File: config.mk
export PLATFORM = asap7
export DESIGN_NAME = hazard_scoreboard
export DESIGN_NICKNAME = d
export VERILOG_FILES = /design/src/rtl/hazard_pkg.sv /design/src/rtl/fwd_select.sv /design/src/rtl/hazard_scoreboard.sv
export SDC_FILE = /design/constraint.sdc
export NUM_CORES = 1
export LEC_CHECK = 0
export ABC_AREA = 1
export BUFFER_PORTS_ARGS = -buffer_cell BUFx2_ASAP7_75t_R
export CAP_MARGIN = 40
export CORE_UTILIZATION = 30
export CORNER = TC
export CTS_BUF_LIST = BUFx4_ASAP7_75t_R
export CTS_CLUSTER_DIAMETER = 8
export DETAILED_ROUTE_END_ITERATION = 6
export SLEW_MARGIN = 40
export SYNTH_ARGS = -nofsm -noshare
export SYNTH_HDL_FRONTEND = slang
export SYNTH_SLANG_ARGS = --single-unit
File: constraint.sdc
# times in ps, capacitances in fF
create_clock -name clk -period 400 [get_ports clk]
set_clock_uncertainty 5 [all_clocks]
set_input_delay 60 -clock clk [delete_from_list [all_inputs] [get_ports clk]]
set_output_delay 60 -clock clk [all_outputs]
set_load 1 [all_outputs]
File: src/rtl/hazard_pkg.sv
// Shared types and defaults for the operand hazard scoreboard and its forwarding selectors.
package hazard_pkg;

   localparam int unsigned ZERO_REG_DEF = 31;
   localparam int unsigned LOAD_LAT_DEF = 1;
   localparam int unsigned REG_AW_MAX   = 8;

   // rd is held at the widest supported address width; narrower addresses are zero-extended
   typedef struct packed {
      logic                  valid;
      logic [REG_AW_MAX-1:0] rd;
      logic                  we;
      logic                  ld;
   } sb_entry_t;

   localparam sb_entry_t SB_BUBBLE = '{valid: 1'b0, rd: {REG_AW_MAX{1'b0}}, we: 1'b0, ld: 1'b0};

endpackage

File: src/rtl/fwd_select.sv
// Per-operand youngest-match search over the scoreboard, load-readiness check and operand mux.
module fwd_select
   import hazard_pkg::*;
#(
   parameter int unsigned DATA_W   = 64,
   parameter int unsigned REG_AW   = 5,
   parameter int unsigned DEPTH    = 2,
   parameter int unsigned LOAD_LAT = LOAD_LAT_DEF,
   parameter int unsigned ZERO_REG = ZERO_REG_DEF
) (
   input  logic [DEPTH-1:0]            ent_valid,
   input  logic [DEPTH-1:0]            ent_we,
   input  logic [DEPTH-1:0]            ent_ld,
   input  logic [DEPTH*REG_AW_MAX-1:0] ent_rd,
   input  logic [REG_AW-1:0]           rs,
   input  logic [DATA_W-1:0]           rf,
   input  logic [DEPTH*DATA_W-1:0]     stage_data,
   output logic [DATA_W-1:0]           fwd,
   output logic                        not_ready
);

   localparam logic [REG_AW-1:0] ZERO_IDX = REG_AW'(ZERO_REG);

   logic [REG_AW_MAX-1:0] rs_ext_s;
   logic                  is_zero_s;
   logic                  hit_s;
   logic                  early_s;
   logic [DATA_W-1:0]     hit_data_s;

   // zero-extend the source address to the stored rd width
   always_comb begin
      rs_ext_s             = {REG_AW_MAX{1'b0}};
      rs_ext_s[REG_AW-1:0] = rs;
   end

   assign is_zero_s = (rs == ZERO_IDX);

   // walk oldest to youngest so the lowest matching index wins
   always_comb begin
      hit_s      = 1'b0;
      early_s    = 1'b0;
      hit_data_s = {DATA_W{1'b0}};
      for (int k = DEPTH - 1; k >= 0; k--) begin
         if (ent_valid[k] && ent_we[k] && !is_zero_s &&
             (ent_rd[k*REG_AW_MAX +: REG_AW_MAX] == rs_ext_s)) begin
            hit_s      = 1'b1;
            hit_data_s = stage_data[k*DATA_W +: DATA_W];
            early_s    = ent_ld[k] && (k < int'(LOAD_LAT));
         end else begin
            hit_s      = hit_s;
         end
      end
   end

   // operand mux: hard zero, youngest in-flight result, or register file
   always_comb begin
      if (is_zero_s) begin
         fwd = {DATA_W{1'b0}};
      end else if (hit_s) begin
         fwd = hit_data_s;
      end else begin
         fwd = rf;
      end
   end

   assign not_ready = hit_s && early_s;

endmodule

File: src/rtl/hazard_scoreboard.sv
// In-flight destination scoreboard driving operand forwarding, load-use stall and a stall counter.
module hazard_scoreboard
   import hazard_pkg::*;
#(
   parameter int unsigned DATA_W   = 64,
   parameter int unsigned REG_AW   = 5,
   parameter int unsigned DEPTH    = 2,
   parameter int unsigned LOAD_LAT = LOAD_LAT_DEF,
   parameter int unsigned ZERO_REG = ZERO_REG_DEF
) (
   input  logic                    clk,
   input  logic                    reset,
   input  logic                    issue_valid,
   input  logic [REG_AW-1:0]       issue_rd,
   input  logic                    issue_we,
   input  logic                    issue_ld,
   input  logic [REG_AW-1:0]       rs_a,
   input  logic [REG_AW-1:0]       rs_b,
   input  logic [DATA_W-1:0]       rf_a,
   input  logic [DATA_W-1:0]       rf_b,
   input  logic [DEPTH*DATA_W-1:0] stage_data,
   input  logic                    flush,
   input  logic [DEPTH-1:0]        flush_mask,
   output logic [DATA_W-1:0]       fwd_a,
   output logic [DATA_W-1:0]       fwd_b,
   output logic                    stall,
   output logic [31:0]             stall_cnt
);

   sb_entry_t                   sb_r [DEPTH];
   sb_entry_t                   issue_entry_s;
   logic [DEPTH-1:0]            ent_valid_s;
   logic [DEPTH-1:0]            ent_we_s;
   logic [DEPTH-1:0]            ent_ld_s;
   logic [DEPTH*REG_AW_MAX-1:0] ent_rd_s;
   logic                        nr_a_s;
   logic                        nr_b_s;
   logic                        stall_s;
   logic [31:0]                 stall_cnt_r;
   logic                        unused_flush_s;

   // the last stage retires unconditionally, so its kill bit has nothing to act on
   assign unused_flush_s = flush_mask[DEPTH-1];

   // build the entry that would enter stage 0
   always_comb begin
      issue_entry_s                = SB_BUBBLE;
      issue_entry_s.valid          = 1'b1;
      issue_entry_s.we             = issue_we;
      issue_entry_s.ld             = issue_ld;
      issue_entry_s.rd[REG_AW-1:0] = issue_rd;
   end

   // flatten scoreboard state for the per-operand selectors
   always_comb begin
      ent_valid_s = {DEPTH{1'b0}};
      ent_we_s    = {DEPTH{1'b0}};
      ent_ld_s    = {DEPTH{1'b0}};
      ent_rd_s    = {(DEPTH*REG_AW_MAX){1'b0}};
      for (int k = 0; k < DEPTH; k++) begin
         ent_valid_s[k]                         = sb_r[k].valid;
         ent_we_s[k]                            = sb_r[k].we;
         ent_ld_s[k]                            = sb_r[k].ld;
         ent_rd_s[k*REG_AW_MAX +: REG_AW_MAX]   = sb_r[k].rd;
      end
   end

   fwd_select #(
      .DATA_W(DATA_W), .REG_AW(REG_AW), .DEPTH(DEPTH),
      .LOAD_LAT(LOAD_LAT), .ZERO_REG(ZERO_REG)
   ) u_fwd_a (
      .ent_valid(ent_valid_s), .ent_we(ent_we_s), .ent_ld(ent_ld_s), .ent_rd(ent_rd_s),
      .rs(rs_a), .rf(rf_a), .stage_data(stage_data),
      .fwd(fwd_a), .not_ready(nr_a_s)
   );

   fwd_select #(
      .DATA_W(DATA_W), .REG_AW(REG_AW), .DEPTH(DEPTH),
      .LOAD_LAT(LOAD_LAT), .ZERO_REG(ZERO_REG)
   ) u_fwd_b (
      .ent_valid(ent_valid_s), .ent_we(ent_we_s), .ent_ld(ent_ld_s), .ent_rd(ent_rd_s),
      .rs(rs_b), .rf(rf_b), .stage_data(stage_data),
      .fwd(fwd_b), .not_ready(nr_b_s)
   );

   assign stall_s   = issue_valid && (nr_a_s || nr_b_s);
   assign stall     = stall_s;
   assign stall_cnt = stall_cnt_r;

   // scoreboard shift: issue or bubble into stage 0, per-stage kill on the way down
   always_ff @(posedge clk) begin
      if (reset) begin
         for (int k = 0; k < DEPTH; k++) begin
            sb_r[k] <= SB_BUBBLE;
         end
      end else begin
         if (issue_valid && !stall_s && !flush) begin
            sb_r[0] <= issue_entry_s;
         end else begin
            sb_r[0] <= SB_BUBBLE;
         end
         for (int k = 0; k < DEPTH - 1; k++) begin
            if (flush_mask[k]) begin
               sb_r[k+1] <= SB_BUBBLE;
            end else begin
               sb_r[k+1] <= sb_r[k];
            end
         end
      end
   end

   // saturating stall counter; flushed cycles are not counted
   always_ff @(posedge clk) begin
      if (reset) begin
         stall_cnt_r <= 32'h0000_0000;
      end else if (stall_s && !flush && (stall_cnt_r != 32'hFFFF_FFFF)) begin
         stall_cnt_r <= stall_cnt_r + 32'h0000_0001;
      end else begin
         stall_cnt_r <= stall_cnt_r;
      end
   end

endmodule

==> results of run 1 <==
-- final cells by class --
cell class	count	area share
clock buffers	5	0.00322
clock inverters	3	0.00303
inverters	122	0.0343
multi-input cells	841	0.541
flip-flops and latches	47	0.0864
well taps	142	0.0261
repair buffers	520	0.306
-- worst max-delay path, delay by kind of cell (launching register included) --
kind	cells	cell delay (ps)
xor+xnor	1	36
flops	1	69
simple gates	4	74
buf+inv	3	80
compound gates	2	39
-- cell families (layout without fill, tap and decap cells) --
logic type                count (synthesis)  in the layout  share of synthesized area
DFF                                      47             47                      0.123
AOI/OAI and AO/OA                       341            341                      0.341
xor gates and xnor gates                 34             34                     0.0490
buffers and inverters                   210            650                      0.109
and+or+nand+nor                         466            466                      0.378
-- cells in the mapped netlist --
| master | number |
|---|---|
| NAND2x1 | 183 |
| OAI21x1 | 164 |
| AND3x1 | 139 |
| INVx1 | 118 |
| NOR2x1 | 103 |
| AOI21x1 | 100 |
| BUFx2 | 78 |
| AO21x1 | 66 |
| DFFHQNx1 | 47 |
| XOR2x2 | 34 |
| AND2x2 | 13 |
| NAND3x1 | 7 |
| OA21x2 | 7 |
| OR3x1 | 5 |
| BUFx4 | 4 |
| INVx2 | 4 |
| AND4x1 | 3 |
| BUFx3 | 3 |
| BUFx4f | 3 |
| NAND2x2 | 3 |
| NOR3x1 | 3 |
| AO22x1 | 2 |
| NOR2x2 | 2 |
| OR2x2 | 2 |
| OR4x1 | 2 |
| AOI211x1 | 1 |
| NOR3x2 | 1 |
| OAI22x1 | 1 |
-- power by group --
group | internal (uW) | switching (uW)
Clock | 27.0 | 51.4
Combinational | 99.5 | 79.0
Sequential | 139 | 0.791
Total | 265 | 131
-- per-stage QoR --
stage          setup TNS, ps  hold WS (ps)  worst slack [ps]  std cells  utilization
6_report               -3038          11.5             -37.9       1680        0.431
2_1_floorplan              0          55.6              57.9       1098            -
5_1_grt                -4845          8.27             -49.1       1680        0.431
3_5_place_dp           -59.5          57.8             -4.99       1633        0.397
4_1_cts                -2823          11.2             -29.8       1671        0.425
3_3_place_gp           -66.6          57.3             -4.75       1633        0.397
-- layout by cell type (no fill, tap or decap), types with 2 or more instances in the layout --
cell | synthesis | final
AND3x4 | 0 | 3
BUFx10 | 0 | 4
AND3x1 | 139 | 135
NAND2x1 | 183 | 181
AOI21x1 | 100 | 100
DFFHQNx1 | 47 | 47
BUFx24 | 0 | 2
INVx3 | 0 | 3
NAND3x1 | 7 | 7
INVx1 | 118 | 117
BUFx2 | 78 | 357
BUFx12f | 0 | 28
AND2x2 | 13 | 13
OR3x1 | 5 | 5
BUFx6f | 0 | 20
XOR2x2 | 34 | 34
OR2x2 | 2 | 2
OR4x1 | 2 | 2
NOR2x1 | 103 | 103
OA21x2 | 7 | 7
INVx2 | 4 | 3
NOR2x2 | 2 | 2
AO21x1 | 66 | 66
BUFx16f | 0 | 4
NOR3x1 | 3 | 3
AND4x1 | 3 | 3
BUFx4 | 4 | 7
BUFx4f | 3 | 3
OAI21x1 | 164 | 164
BUFx3 | 3 | 100
NAND2x2 | 3 | 5
AO22x1 | 2 | 2
-- routing by layer --
layer,global-route usage,share of wire,up-vias
M7,0,0,-
M6,0,0,0
M5,0.0486,0.080,2
M4,0.0436,0.14,257
M3,0.200,0.44,944
M2,0.225,0.34,6017
M1,-,-,4470
-- final timing paths --
check / cells after the start / to
max: 10 / fwd_a[27]
min reg2reg: 2 / sb_r[1][10]
min: 2 / sb_r[0][5]
max reg2reg: 12 / stall_cnt[27]
-- registers in the layout (all words and copies together) (netlist names) --
register and flops:
stall_cnt 32, sb_r 15
-- repair_timing --
| action | 4_1_cts | 5_1_grt |
|---|---|---|
| hold endpoints to repair | 0 | 0 |
| pin swaps | 22 | 52 |
| setup endpoints to repair | 129 | 133 |
| gates cloned | 19 | 3 |
| setup buffers | 11 | 6 |
| gates resized for setup | 156 | 32 |
==> qor.csv, run 1 <==
metric;value;unit
Mapped Nets;1377;
M2 WL;1.39;mm
Arr. time, crit path;373;ps
worst vdd ir;1.72;mV
Leak Pwr;0.171;uW
#FFs+latches synth;47;
fraction of layout cells with a size suffix above 1;0.391;
ANT nets after route;0;
CTS H-tree depth;2;
number of antenna diodes;0;
final-report max-slew violation count;0;
vias in the first global route;10682;
worst r2r src;sb_r[0][5];
Multi-input gate area;85.9;sq um
RSZ-0062 raised after global routing;true;
Yosys cell types;28;
vias;11690;
die span in x;21.3;microns
P per Cell Area;2500;nW/um^2
design area;159;sq um
Clock transition at path regs;29;ps
Detailed Route WL;4.12;mm
Final Hold Viols;0;
CTS tree;done;
sequential area share after synthesis;0.123;
start point of the worst min-delay path;issue_rd[3];
post-synth top area share;0.172;
Die Y;21.3;microns
fin crit share;1.09;
IO buf count;438;
# setup viols final;129;
Register Area;13.7;sq um
crit start category;flip-flop;
grt ovf;0;
Tmin final;438;ps
crit path from;sb_r[0][5];
wire length on M4;593;microns
synthesized cell area;111;sq um
PnR worst setup slack;-37.9;ps
largest cells by area after synthesis;OAI21x1 (17%), NAND2x1 (14%), DFFHQNx1 (12%), AND3x1 (11%), AOI21x1 (10%);
total power;397;uW
Num CTS Buffers;5;
CP peak stage delay;69;ps
Pre-antenna DRT Iters;4;
Slew Limit Headroom;0.454;
f_max;2280;MHz
Min-Delay Path Class;in -> reg;
routability congestion estimate;0.581;
DRC Markers;0;
Area Growth Syn to Fin;42.7;%
cts hold-fix bufs;0;
Placed Area;146;sq um
Crit path required time;335;ps
crit path cell chain;XOR2x2 > NAND2x1 > NOR2x1 > NAND2x2 > OAI21x1 > BUFx6f > BUFx10 > OAI21x1 > NOR2x1 > BUFx2;
clock sink count;47;
largest net degree at the start of global routing;65;
CP endpoint kind;output port;
CP max FO;21;
layout net count;1816;
critical path class;reg -> out;
Avg Cell Area, Syn;0.101;sq um
clk buf depth;2;
cells after synthesis;1098;
WL/cell;2.45;microns
M3 WL;1.81;mm
global-route wire length before repair;6.07;mm
worst skew pair latency;61;ps
vias per inst;6.96;
most area-hungry cell type in the Yosys netlist;OAI21x1;
Tightest Pin Transition;175;ps
flop2flop setup slack;19;ps
total track usage;0.105;
core area;369;sq um
Fillers;1982;
crit path max-delay cell type;DFFHQNx1;
Iter 0 DRT Violations;118;
synth warn;1;
Initial Utilization;0.302;
# Max-Cap Violations;0;
total die area;452;sq um
site row count;71;
I/O pin count;440;
clock root buffer;BUFx4;
status;finished with violations;
failing checks;setup timing;
DP Wirelength;3.22;mm
Power figures use the tool's default switching activity.
==> run 2, diff against run 1 <==
--- a/config.mk
+++ b/config.mk
@@ -5,7 +5,6 @@
 export SDC_FILE = /design/constraint.sdc
 export NUM_CORES = 1
 export LEC_CHECK = 0
-export ABC_AREA = 1
 export BUFFER_PORTS_ARGS = -buffer_cell BUFx2_ASAP7_75t_R
 export CAP_MARGIN = 40
 export CORE_UTILIZATION = 30
==> run 2 against run 1 <==
  * The flow still finishes with violations (setup timing)
  * Flip-flop and latch count did not move
  * Largest cell class unchanged
  * Register-to-register slack got worse by 32 ps
  * Synthesized area fell by 18%
  * Final area fell by 16%
  * Clock power fell by 3.3%
  * Sequential share of layout area rose by 1.7 points
  * Largest power group unchanged
==> qor.csv, run 2 <==
metric;value;unit;change
worst vdd ir;1.19;mV;-31%
routability congestion estimate;0.592;;+1.8%
DRC Markers;0;;unchanged
Tightest Pin Transition;157;ps;-17.4 ps
#FFs+latches synth;47;;unchanged
commonest non-fill, non-tap cell in the layout;BUFx2;;
CTS H-tree depth;2;;unchanged
M3 WL;1.74;mm;-4.0%
PnR worst setup slack;-91.2;ps;-53.2 ps
Largest register FFs;32;;unchanged
vias per inst;7.40;;+6.3%
Avg Cell Area, Syn;0.106;sq um;+4.2%
failing checks;setup timing;;
Leak Pwr;0.143;uW;-16%
core area;300;sq um;-18%
Pre-antenna DRT Iters;4;;unchanged
post-synth top area share;0.184;;+0.0124
Crit path required time;335;ps;about the same
crit start category;flip-flop;;
Async S/R FF share, synth;0;;unchanged
total die area;377;sq um;-16%
leading register cell type out of synthesis;DFFHQNx1;;
grt ovf;0;;unchanged
worst skew pair latency;59;ps;-2 ps
clk buf depth;2;;unchanged
Die Y;19.4;microns;-8.6%
site row count;64;;-9.9%
status;finished with violations;;
Arr. time, crit path;426;ps;+53 ps
fin crit share;1.23;;+0.133
fraction of layout cells with a size suffix above 1;0.743;;+0.352
Iter 0 DRT Violations;194;;+64%
WL/cell;2.69;microns;+9.8%
critical path class;reg -> out;;
global-route wire length before repair;5.59;mm;-7.9%
die span in x;19.4;microns;-8.6%
CP max FO;30;;+43%
# setup viols final;132;;+2.3%
synth warn;1;;unchanged
Fillers;1666;;-16%
number of antenna diodes;0;;unchanged
Num CTS Buffers;5;;unchanged
largest cells by area after synthesis;OA211x2 (18%), DFFHQNx1 (15%), AND2x2 (13%), OR3x1 (8.1%), OA21x2 (7.5%);;
final hold slack;12.2;ps;+0.761 ps
final-report max-slew violation count;0;;unchanged
I/O pin count;440;;unchanged
most area-hungry cell type in the Yosys netlist;OA211x2;;
Clock transition at path regs;28;ps;about the same
Detailed Route WL;3.87;mm;-6.2%
DP Wirelength;3.12;mm;-3.3%
DP Cell Count;1406;;-14%
cts hold-fix bufs;0;;unchanged
Area Growth Syn to Fin;46.2;%;
cells after synthesis;863;;-21%
M2 WL;1.36;mm;-2.2%
largest net degree at the start of global routing;65;;unchanged
Final Non-Filler Cells;1435;;-15%
most numerous cell in the Yosys netlist;OA211x2;;
ANT nets after route;0;;unchanged
# Max-Cap Violations;0;;unchanged
layout net count;1585;;-13%
vias;10617;;-9.2%
commonest non-fill, non-tap cells in the layout;BUFx2 (367), OA211x2 (144), AND2x2 (134);;
clock sink count;47;;unchanged
Yosys cell types;32;;+14%
P per Cell Area;2910;nW/um^2;+16%
clock root buffer;BUFx4;;
sequential area share after synthesis;0.151;;+0.0273
Tmin final;491;ps;+53.2 ps
CTS tree;done;;
total track usage;0.117;;+0.0116
wire length on M4;493;microns;-17%
f_max;2040;MHz;-11%
RSZ-0062 raised after global routing;true;;
Mapped Nets;1142;;-17%
most instantiated cells after synthesis;OA211x2 (144), AND2x2 (138), OR3x1 (84);;
Initial Utilization;0.303;;+0.00133
Slew Limit Headroom;0.509;;+0.0544
CP endpoint kind;output port;;
Final Hold Viols;0;;unchanged
vias in the first global route;9616;;-10%
IO buf count;438;;unchanged
Min-Delay Path Class;in -> reg;;
synthesized cell area;91.1;sq um;-18%
run 2: cell count changes in the layout (fill, tap and decap cells not counted), sizes merged, moves of 68 or more:
cell	before	now
NOR2	105	19
OR3	5	85
AOI21	100	5
OR2	2	70
OA211	0	144
NAND2	186	4
AND2	13	138
AND3	139	8
INV	124	41
OAI21	164	13
run 2: path summary, 6_finish.rpt:
check / startpoint / to / slack, ps / cells after the start
setup reg to reg: sb_r[0][2] / stall_cnt[12] / -13 / 10
setup / recovery: sb_r[0][6] / fwd_a[15] / -91 / 8
hold reg to reg: stall_cnt[17] / stall_cnt[17] / 51 / 1
hold / removal: issue_rd[4] / sb_r[0][6] / 12 / 2
run 2: final cells by class:
cell class / count / area (sq um) / share of cell area
inverters: 39 / 1.71 / 0.0128
clock inverters: 2 / 0.146 / 0.00110
repair buffers: 522 / 43.7 / 0.328
flip-flops and latches: 47 / 13.7 / 0.103
multi-input cells: 691 / 69.6 / 0.523
clock buffers: 6 / 0.612 / 0.00460
well taps: 128 / 3.73 / 0.0280
run 2: worst max-delay path: stages, from the launching register on:
cell and delay [ps]:
DFFHQNx1 69, XNOR2x2 40, OR5x1 56, OR2x2 37, BUFx12f 24, AND2x2 33
OR3x1 31, OA211x2 36, BUFx2 21
run 2: kinds of logic after synthesis:
logic type      Yosys count  share of synthesized area
simple gates            357                      0.352
compound gates          320                      0.383
buf+inv                 125                     0.0898
flops                    47                      0.151
xor+xnor                 14                     0.0247
run 2: report_power, final:
part	switching, uW	internal, uW
Sequential	0.896	139
Clock	46.5	29.3
Combinational	56.7	115
Total	104	283
run 2: timing repair:
| action | CTS | global route |
|---|---|---|
| cloned | 1 | 3 |
| resized for setup | 50 | 63 |
| setup endpoints to repair | 128 | 147 |
| setup buffers | 5 | 11 |
| pin swaps | 15 | 26 |
run 2: per-stage QoR:
| stage | TNS, ps | setup slack (ps) | total power (uW) | instance area, sq um | utilization |
|---|---|---|---|---|---|
| 2_1_floorplan | 0 | 3.51 | 223 | 91.1 | - |
| 3_3_place_gp | -3552 | -37.1 | 308 | 128 | 0.424 |
| 3_5_place_dp | -3477 | -36.0 | 308 | 128 | 0.424 |
| 4_1_cts | -9892 | -82.8 | 383 | 130 | 0.432 |
| 5_1_grt | -11210 | -99.1 | 399 | 133 | 0.443 |
| 6_report | -9780 | -91.2 | 387 | 133 | 0.443 |
run 2: metal layers:
layer  part of all wire  GRT usage  vias to the layer above
M1                    -          -                     4001
M2                 0.35      0.254                     5517
M3                 0.45      0.224                      862
M4                 0.13     0.0445                      237
M5                0.071     0.0493                        0
M6                    0          0                        0
M7                    0          0                        -
